<file path="src/rtl/grad_update.sv">
// Squared-error gradient accumulator: sums weight/bias gradients over a
// mini-batch, then applies one shift-scaled, saturating update.
//
// state | meaning
// ACCUM | accepting samples, accumulating gradients
// APPLY | one cycle: apply scaled update to weight/bias, clear accumulators
module grad_update #(
    parameter int W_W        = 16,
    parameter int BATCH_LOG2 = 2,
    parameter int LR_SHIFT   = 2,
    parameter int W_INIT     = 0,
    parameter int B_INIT     = 0
) (
    input  logic                  clk_i,
    input  logic                  rst_i,
    input  logic                  valid_i,
    output logic                  ready_o,
    input  logic [3:0]            target_i,
    input  logic [20:0]           predicted_i,
    input  logic [3:0]            x_i,
    input  logic                  clear_i,
    output logic [W_W-1:0]        weight_o,
    output logic [W_W-1:0]        bias_o,
    output logic                  update_valid_o,
    output logic [BATCH_LOG2-1:0] count_o
);

    localparam int AW    = 27 + BATCH_LOG2;
    localparam int BW    = 22 + BATCH_LOG2;
    localparam int SHIFT = LR_SHIFT + BATCH_LOG2;
    localparam int WDW   = ((AW > W_W) ? AW : W_W) + 1;
    localparam int WDB   = ((BW > W_W) ? BW : W_W) + 1;

    typedef enum logic {
        ACCUM = 1'b0,
        APPLY = 1'b1
    } state_t;

    state_t                  state_q, state_d;
    logic signed [AW-1:0]    acc_w_q;
    logic signed [BW-1:0]    acc_b_q;
    logic [BATCH_LOG2-1:0]   count_q;
    logic signed [W_W-1:0]   weight_q, bias_q;
    logic                    upd_q;

    logic                    accept;
    logic signed [21:0]      err;
    logic signed [26:0]      grad;
    logic signed [AW-1:0]    delta_w;
    logic signed [BW-1:0]    delta_b;
    logic signed [WDW-1:0]   diff_w;
    logic signed [WDB-1:0]   diff_b;
    logic signed [W_W-1:0]   sat_w, sat_b;

    assign ready_o        = (state_q == ACCUM);
    assign accept         = valid_i && ready_o;
    assign weight_o       = weight_q;
    assign bias_o         = bias_q;
    assign update_valid_o = upd_q;
    assign count_o        = count_q;

    assign err     = $signed({1'b0, predicted_i}) - $signed({18'b0, target_i});
    assign grad    = 27'(err) * 27'($signed({1'b0, x_i}));
    assign delta_w = acc_w_q >>> SHIFT;
    assign delta_b = acc_b_q >>> SHIFT;
    assign diff_w  = WDW'(weight_q) - WDW'(delta_w);
    assign diff_b  = WDB'(bias_q) - WDB'(delta_b);

    // In range only when all bits above the result sign bit match it
    always_comb begin
        sat_w = diff_w[W_W-1:0];
        if (diff_w[WDW-1:W_W-1] != {(WDW-W_W+1){diff_w[WDW-1]}})
            sat_w = diff_w[WDW-1] ? {1'b1, {(W_W-1){1'b0}}} : {1'b0, {(W_W-1){1'b1}}};
    end

    always_comb begin
        sat_b = diff_b[W_W-1:0];
        if (diff_b[WDB-1:W_W-1] != {(WDB-W_W+1){diff_b[WDB-1]}})
            sat_b = diff_b[WDB-1] ? {1'b1, {(W_W-1){1'b0}}} : {1'b0, {(W_W-1){1'b1}}};
    end

    always_comb begin
        state_d = state_q;
        case (state_q)
            ACCUM: if (!clear_i && accept && (count_q == '1)) state_d = APPLY;
            APPLY: state_d = ACCUM;
            default: state_d = ACCUM;
        endcase
    end

    always_ff @(posedge clk_i or negedge rst_i) begin
        if (!rst_i) begin
            state_q  <= ACCUM;
            acc_w_q  <= '0;
            acc_b_q  <= '0;
            count_q  <= '0;
            weight_q <= W_W'(W_INIT);
            bias_q   <= W_W'(B_INIT);
            upd_q    <= 1'b0;
        end else begin
            state_q <= state_d;
            upd_q   <= 1'b0;
            case (state_q)
                ACCUM: begin
                    if (clear_i) begin
                        acc_w_q <= '0;
                        acc_b_q <= '0;
                        count_q <= '0;
                    end else if (accept) begin
                        acc_w_q <= acc_w_q + AW'(grad);
                        acc_b_q <= acc_b_q + BW'(err);
                        count_q <= count_q + 1'b1;
                    end
                end
                APPLY: begin
                    weight_q <= sat_w;
                    bias_q   <= sat_b;
                    acc_w_q  <= '0;
                    acc_b_q  <= '0;
                    upd_q    <= 1'b1;
                end
                default: ;
            endcase
        end
    end

endmodule

</file>
<file path="config.mk">
export PLATFORM = asap7
export DESIGN_NAME = grad_update
export DESIGN_NICKNAME = d
export VERILOG_FILES = /design/src/rtl/grad_update.sv
export SDC_FILE = /design/constraint.sdc
export NUM_CORES = 1
export LEC_CHECK = 0
export BUFFER_PORTS_ARGS = -buffer_cell BUFx2_ASAP7_75t_R
export CAP_MARGIN = 20
export CELL_PAD_IN_SITES_DETAIL_PLACEMENT = 1
export CELL_PAD_IN_SITES_GLOBAL_PLACEMENT = 1
export CORE_AREA = 0.5 0.5 31.6 16.3
export CORNER = BC
export DETAILED_ROUTE_END_ITERATION = 8
export DIE_AREA = 0 0 32.1 16.8
export PLACE_DENSITY = 0.73
export SLEW_MARGIN = 15
export SYNTH_ARGS = -nofsm -noshare
export SYNTH_HDL_FRONTEND = slang
export SYNTH_SLANG_ARGS = --single-unit
</file>
<file path="constraint.sdc">
# times in ps, capacitances in fF
create_clock -name clk_i -period 920 [get_ports clk_i]
set_input_delay 46 -clock clk_i [delete_from_list [all_inputs] [get_ports clk_i]]
set_output_delay 46 -clock clk_i [all_outputs]
set_load 2 [all_outputs]
</file>
Yosys cells after proc, flatten, opt, wreduce, memory -nomap -nowiden
Index checks and enable logic that the tools add are counted.
Word-level totals
  bits in latches: 0
  logic and storage cells: 40
  memories kept: 0
  RAM bits: 0
  bits in registers: 89
  ROM bits: 0
  output and inout port bits: 36
Cells by class
  $add $sub $neg: 6
  order comparisons: 0
  bitwise gates (word level): 1
  multiply operators: 1
  reduce and logical (&&, ||, !) cells: 6
  shifts and indexed selects: 0
  divide/modulo/power cells: 0
  equal/unequal tests: 4
  mux-type cells: 15
Operators by type and width (count)
  $mux 16: 4
  $mux 29: 2
  $pmux 29 s2: 1
  $mux 24: 2
  $pmux 24 s2: 1
  $add 29x27->29: 1
  $mul 22x5->27: 1
  $sub 16x25->26: 1
  $add 24x22->24: 1
  $sub 21x4->22: 1
  $sub 16x20->21: 1
  $ne 14x14->1: 1
  $ne 9x9->1: 1
  $mux 2: 2
  $logic_and 1x1->1: 3
  $ne 3x1->1 const B: 1
  $add 2x1->2 const B: 1
  $eq 2x2->1 const B: 1
  $mux 1: 2
  $pmux 1 s2: 1
  $reduce_and 2->1: 1
  $reduce_bool 2->1: 1
  $logic_not 1->1: 1
  $not 1->1: 1

Logic depth before layout (Yosys ltp)
Gate-level depths: netlist of run 1.
  word-level depth: 6
  gate-level depth with buffers: 26
  mapped depth without buffers: 25

Worst setup path before layout of run 1
Ideal clock, no wire load.
  kind: input-to-reg
  start: input predicted_i[0]
  end: register acc_w_q[27]
  arrival time: 636.3 ps
  path slack: 268.9 ps
  cell stages on the path: 25
  cell sequence: INVx1 > AND2x2 > FAx1 > MAJx2 > OA21x2 > XNOR2x2 > NAND2x1 > FAx1 > INVx1 > FAx1 > FAx1 > FAx1 > INVx1 > MAJx2 > MAJx2 > OAI21x1 > AO31x2 > AO31x2 > AO221x1 > AO21x1 > AO221x1 > NAND2x1 > AO22x1 > XOR2x2 > AO22x1
On the way
  word-level cells in the longest chain between the ends: 6
Ends and longest elaborated chain
  start: declaration: line 19  | input logic [20:0] predicted_i,
  $sub 21x4->22: line 62  | assign err = $signed({1'b0, predicted_i}) - $signed({18'b0, target_i});
  $mul 22x5->27: line 63  | assign grad = 27'(err) * 27'($signed({1'b0, x_i}));
  $add 29x27->29: line 110  | acc_w_q <= acc_w_q + AW'(grad);
  $mux 29: line 109  | end else if (accept) begin
  $mux 29: line 105  | if (clear_i) begin
  $pmux 29 s2: line 103  | case (state_q)
  end signal: assignment: line 110
  end: declaration: line 40  | logic signed [AW-1:0] acc_w_q;
No other way between the ends. The select of a mux whose other input is x is not followed.
A chain may end at the register's enable or synchronous reset.

Worst setup path after layout of run 1
Ends and elaborated chain as after synthesis.

==> results of run 1 <==
Yosys cell counts, drive strengths merged, types with 24 or more instances:
cell type / count / area (um^2)
AND2: 118 / 10.3
AND3: 74 / 6.47
AND5: 33 / 3.85
AO21: 67 / 5.90
AO22: 38 / 4.99
AOI21: 24 / 2.80
BUF: 67 / 5.25
DFFASRHQN: 89 / 33.7
FA: 66 / 13.5
INV: 156 / 6.90
MAJ: 51 / 6.69
NAND2: 121 / 10.6
NOR2: 36 / 3.15
OA21: 44 / 4.49
OA211: 35 / 4.08
OAI21: 32 / 3.73
OR2: 35 / 3.15
OR3: 76 / 6.65
XNOR2: 150 / 24.1
XOR2: 56 / 8.98
layout by cell type (no fill, tap or decap), types with 13 or more instances in the layout:
cell	n
TIEHIx1	89
OR3x1	76
OR2x2	34
FAx1	66
XNOR2x2	147
MAJx2	51
AOI21x1	24
AND4x1	14
BUFx2	70
OA211x2	35
AND2x2	118
OR4x1	13
XOR2x2	56
DFFASRHQNx1	89
AO21x1	64
AND5x1	33
NAND2x1	121
OA21x2	44
INVx1	151
AND3x1	74
AO22x1	38
OAI21x1	32
NOR2x1	36
kinds of logic after synthesis:
group	share of synthesized area [%]
and+or+nand+nor	27.3
AOI/OAI and AO/OA	21.0
buffers and inverters	6.32
xor gates and xnor gates	17.2
adders and majority gates	10.5
DFF	17.6
other	0.0228
worst max-delay path: stages:
cell and delay (ps):
BUFx2 17, INVx1 14, AND2x2 20, FAx1 20, MAJx2 29, OA21x2 26, XNOR2x2 37, NAND2x1 18
FAx1 40, INVx1 12, FAx1 50, FAx1 79, FAx1 42, INVx1 12, MAJx2 22, MAJx2 23
OAI21x1 16, AO31x2 21, AO31x2 20, AO221x1 29, AO21x1 21, AO221x1 28, NAND2x1 9, AO22x1 21
XOR2x2 24, AO22x1 16
per-layer routing:
metal,share of wire (%),track usage (%)
M2,48,29.4
M6,0,0.0116
M4,7.8,2.12
M3,42,17.9
M7,0,0
M5,2.0,1.59
area by class of cell:
type,count,area (um^2),share of cell area (%)
clock buffer,15,2.48,1.22
clock inverter,1,0.0729,0.0359
inverter,156,6.90,3.39
multi-input combinational,1209,146,71.9
sequential,89,33.7,16.6
tap,146,4.26,2.09
tie,89,3.89,1.91
timing repair buffer,74,5.77,2.84
power by group:
part	leakage (nW)	switching (W)	internal, W
Combinational	120	0.000776	0.000770
Clock	2.19	0.0000568	0.0000694
Sequential	9.55	0.0000780	0.000178
stage by stage:
step	std cells	setup slack, ps	total power, W
CTS	1777	232	0.00193
global placement	1760	201	0.00176
floorplan	1610	269	0.00164
detailed placement	1761	185	0.00180
global route	1779	203	0.00200
finish	1779	231	0.00193
state kept, by name (all words and copies together), names as in the netlist:
| register | cells |
|---|---|
| weight_o | 16 |
| state_q | 1 |
| acc_w_q | 29 |
| update_valid_o | 1 |
| count_o | 2 |
| acc_b_q | 24 |
| bias_o | 16 |
final timing paths:
check | startpoint | to
max in group asynchronous | rst_i | acc_b_q[5]
hold reg to reg | acc_b_q[23] | acc_b_q[23]
setup reg to reg | acc_b_q[4] | bias_o[4]
min in group clk_i | clear_i | count_o[0]
setup / recovery | predicted_i[0] | acc_w_q[27]
hold / removal | rst_i | weight_o[14]
==> results by group, run 1 <==
Clock tree
  – CTS tree: built
  – Clk pin slew, worst setup/hold paths: 14 ps
  – Sinks on Clock Net: 89
  – Clock Tree Buf Depth: 2
  – CTS Hold Buffers Added: 0
  – Postcts setup bufs: 0
  – H-tree depth: 3
  – CTS root buffer: BUFx8
  – CTS Buf Count: 9
  – Worst-Skew Late Latency: between 40 and 50 ps
  – Post_cts resized: 0

Finish
  – Fill count: between 3000 and 4000
  – Layout Nets: approximately 1700
  – N_diodes: 0
  – Final Cell Area: about 200 um^2
  – Layout cell share with drive strength beyond 1: roughly two fifths
  – Util after Layout: approximately two fifths
  – Area grow syn2layout: 5.82%

Worst setup path
  – Startpoint types: input pin
  – CP Class: in2reg
  – Crit path required time: 950 ps
  – R2R cell count: 20
  – Crit Path Max Fanout: 9
  – CP Data Arrival Time: 719 ps
  – CP Capture Type: flip-flop
  – R2R Setup Slk: about 360 ps

Synthesis
  – Ys flop type: DFFASRHQNx1
  – Post-synthesis cell count: between 1500 and 2000
  – FF+latch count, synth: about 90
  – Sequential fraction of the synthesis area: approximately 18%
  – Ys async rst share: between 90% and 100%
  – Yosys cell types: 46
  – Syn avg cell area: 0.126 um^2
  – YS warnings: 1
  – Post-Syn Area: ~190 um^2

STA
  – RSZ-0062 raised after global routing: false
  – Fin Setup TNS: 0 ps
  – Count of final hold-check violations: 0
  – Slew Viols, Final: 0
  – Number of setup violations in the final report: 0
  – Min cycle time layout: a little under 700 ps
  – WHS: around 19 ps
  – Post-route clock period utilization: about three quarters
  – Fmax: between 1000 and 1500 MHz
  – Max_slew headroom: a little under a third
  – Tightest Pin Transition: around 220 ps
  – Clock Skew: around 3.7 ps

Drt
  – DRC Markers: 0
  – Vias: ~15000
  – M3 WL post-DR: 1.97 mm
  – Routed Antenna Nets: 0
  – Final WL: between 4 and 5 mm
  – Initial DRC Count: between 300 and 400
  – WL M2: 2.21 mm
  – Wire per inst: ~2.6 um
  – WL M4: about 360 um
  – First-pass detailed-route iteration total: 4
  – Routed vias/inst: between 8 and 9

Placement
  – GPL Wtd Cong: 0.567
  – I/O Buffers: 68
  – Post-Place Cell Area: around 200 um^2
  – DP HPWL: between 3 and 4 mm

Run status
  – Status: completed

Power
  – Static leakage: about 130 nW
  – Max VDD drop: about 5.4 mV
  – Power density over the cells: approximately 9500 nW/um^2

Floorplanning
  – IO Pins: slightly below 70
  – Initial Util: between 30% and 40%
  – Core area: ~490 um^2
  – Chip width: 32.1 um
  – Die height: roughly 17 um
  – Row count: a little under 60
  – Die ar.: between 500 and 600 um^2

Worst hold path
  – HP Class: in2async

Global routing
  – First-pass GRT wire length: 7.20 mm
  – GRT Overall Usage: between 10% and 20%
  – Vias in the first global route: roughly 13000
  – Largest net degree at the start of global routing: between 50 and 60
  – GRT overflow: 0

Job
  – Max-cap violations: 0
Note: power is estimated with default switching activity, not from simulation.
==> run 2, diff against run 1 <==
--- a/config.mk
+++ b/config.mk
@@ -13,7 +13,7 @@
 export CORNER = BC
 export DETAILED_ROUTE_END_ITERATION = 8
 export DIE_AREA = 0 0 32.1 16.8
-export PLACE_DENSITY = 0.73
+export PLACE_DENSITY = 0.75
 export SLEW_MARGIN = 15
 export SYNTH_ARGS = -nofsm -noshare
 export SYNTH_HDL_FRONTEND = slang
==> constraint.sdc (replaced) <==
# times in ps, capacitances in fF
create_clock -name clk_i -period 600 [get_ports clk_i]
set_input_delay 30 -clock clk_i [delete_from_list [all_inputs] [get_ports clk_i]]
set_output_delay 30 -clock clk_i [all_outputs]
set_load 2 [all_outputs]
==> results by group, run 2 (same netlist as run 1, synthesis figures left out) <==
Run status
  – Status: finished, violations left
  – Violated checks: hold timing

Finish
  – Util after Layout: 44.1% (+2.3 points)
  – Layout cell share with drive strength beyond 1: 43.1% (+4.7 points)
  – Biggest regs: acc_w_q: 29 flops, acc_b_q: 24 flops
  – Fill count: 3141 (+2.2%)
  – N_diodes: 0 (unchanged)
  – Most flop-heavy register: acc_w_q
  – Max reg flops: 29 (unchanged)
  – Area grow syn2layout: 11.7%
  – Commonest non-fill, non-tap cell in the layout: INVx1
  – Layout Nets: 1844 (+6.8%)
  – Most frequent cells in the layout: INVx1, XNOR2x2, NAND2x1, BUFx3, AND2x2

STA
  – Count of final hold-check violations: 1 (+1)
  – WHS: -0.440 ps (-18.9 ps)
  – Fmax: ~1700 MHz
  – Clock Skew: 3.39 ps (-0.341 ps)
  – Number of setup violations in the final report: 0 (unchanged)
  – RSZ-0062 raised after global routing: true
  – Max_slew headroom: 27.7% (-3.4 points)
  – Post-route clock period utilization: slightly below 100%
  – Slew Viols, Final: 0 (unchanged)
  – Final setup margin: 12.5 ps (-219 ps)
  – Min cycle time layout: between 500 and 600 ps
  – Tightest Pin Transition: 231 ps (+10.8 ps)

Clock tree
  – CTS Buf Count: 9 (unchanged)
  – Clock Tree Buf Depth: 2 (unchanged)
  – CTS tree: built
  – CTS Hold Buffers Added: 0 (unchanged)
  – H-tree depth: 3 (unchanged)
  – Sinks on Clock Net: 89 (unchanged)
  – Clk pin slew, worst setup/hold paths: 15 ps (about the same)
  – Worst-Skew Late Latency: 46 ps (about the same)
  – CTS root buffer: BUFx8

Global routing
  – GRT Overall Usage: 10.9% (+0.54 points)
  – Largest net degree at the start of global routing: 55 (+5.8%)
  – Vias in the first global route: 14000 (+5.0%)
  – GRT overflow: 0 (unchanged)
  – First-pass GRT wire length: 7.55 mm (+5.0%)

Drt
  – First-pass detailed-route iteration total: 4 (unchanged)
  – DRC Markers: 0 (unchanged)
  – Vias: 15300 (+4.2%)
  – Routed vias/inst: 8.07 (-2.2%)
  – Routed Antenna Nets: 0 (unchanged)
  – Initial DRC Count: 251 (-23%)
  – Final WL: 4.85 mm (+4.7%)
  – Wire per inst: 2.56 um (-1.8%)

Power
  – Static leakage: 143 nW (+8.3%)
  – Power density over the cells: 15000 nW/um^2 (+58%)
  – Max VDD drop: 5.55 mV (+2.1%)

Worst setup path
  – Startpoint types: input pin
  – CP Capture Type: flip-flop
  – Reg-to-reg critical path startpoint: acc_b_q[4]
  – R2R cell count: 20 (unchanged)
  – CP Class: in2reg
  – End of the worst register-to-register path: bias_o[4]
  – Crit Path Max Fanout: 3 (-6)
  – CP Data Arrival Time: 619 ps (-100 ps)
  – Crit path required time: 631 ps (-319 ps)
  – R2R Setup Slk: 39 ps (-318 ps)

Placement
  – I/O Buffers: 68 (unchanged)
  – DP HPWL: 3.90 mm (+6.2%)
  – Post-Place Setup Slack: -52.9 ps (-238 ps)
  – GPL Wtd Cong: 0.575 (+1.5%)

Floorplanning
  – Core area: 486 um^2 (unchanged)
  – Die height: 16.8 um (unchanged)
  – IO Pins: 69 (unchanged)
  – Die ar.: 539 um^2 (unchanged)
  – Row count: 58 (unchanged)
  – Chip width: 32.1 um (unchanged)
  – Initial Util: 39.5% (unchanged)

Worst hold path
  – HP Class: in2async

Job
  – Max-cap violations: 0 (unchanged)
run 2: cell type report:
type | instances | area, um^2 | area share [%]
well taps | 146 | 4.26 | 1.98
flip-flops and latches | 89 | 33.7 | 15.7
tie cells | 89 | 3.89 | 1.81
clock inverters | 3 | 0.219 | 0.102
repair buffers | 191 | 16.4 | 7.64
multi-input cells | 1209 | 147 | 68.3
inverters | 156 | 7.01 | 3.27
clock buffers | 13 | 2.45 | 1.14
run 2: timing repair:
action / CTS / global route
gates resized for setup: 0 / 11
cloned: 0 / 0
pin swaps: 1 / 34
setup buffers: 0 / 9
endpoints found under the setup margin: 1 / 5
run 2: per-layer routing:
metal / wire length (um) / global-route usage (%) / part of all wire (%)
M2: 2250 / 30.1 / 46
M3: 2090 / 19.2 / 43
M4: 403 / 2.46 / 8.3
M5: 112 / 1.82 / 2.3
M6: 4 / 0 / 0.082
M7: 0 / 0 / 0
run 2: how the worst max path moves through the flow:
stage | from | endpoint
final | predicted_i[0] | acc_w_q[27]
after detailed placement | predicted_i[0] | acc_w_q[27]
after CTS | predicted_i[0] | acc_w_q[27]
after global routing | predicted_i[0] | acc_w_q[27]
after global placement | predicted_i[0] | acc_w_q[27]
after floorplan | predicted_i[0] | acc_w_q[27]
run 2: stage by stage:
step	TNS, ps	total power (W)	hold slack, ps	area, um^2	instances
floorplan	-10.2	0.00252	13.1	196	1610
global placement	-189	0.00291	38.7	210	1868
CTS	0	0.00319	5.03	213	1885
detailed placement	-254	0.00298	38.8	210	1869
global route	-6.66	0.00333	3.22	215	1896
finish	0	0.00321	-0.440	215	1896
run 2: power breakdown:
group	switching [W]	total (W)	internal, W
Combinational	0.00125	0.00263	0.00138
Clock	0.0000894	0.000201	0.000111
Sequential	0.000111	0.000384	0.000273
Total	0.00145	0.00321	0.00176
run 2: worst max-delay path, stage by stage:
cell and delay, ps:
BUFx12f 10, INVx8 4, AND2x4 12, FAx1 24, MAJx2 28, OA21x2 17, XNOR2x2 29, NAND2x2 10
FAx1 35, INVx1 14, FAx1 50, FAx1 56, BUFx3 20, FAx1 21, INVx1 13, MAJx2 24
MAJx2 23, OAI21x1 14, AO31x2 20, AO31x2 18, AO221x1 27, AO21x2 19, AO221x1 23, NAND2x1 9
AO22x2 21, XOR2x2 24, AO22x2 15
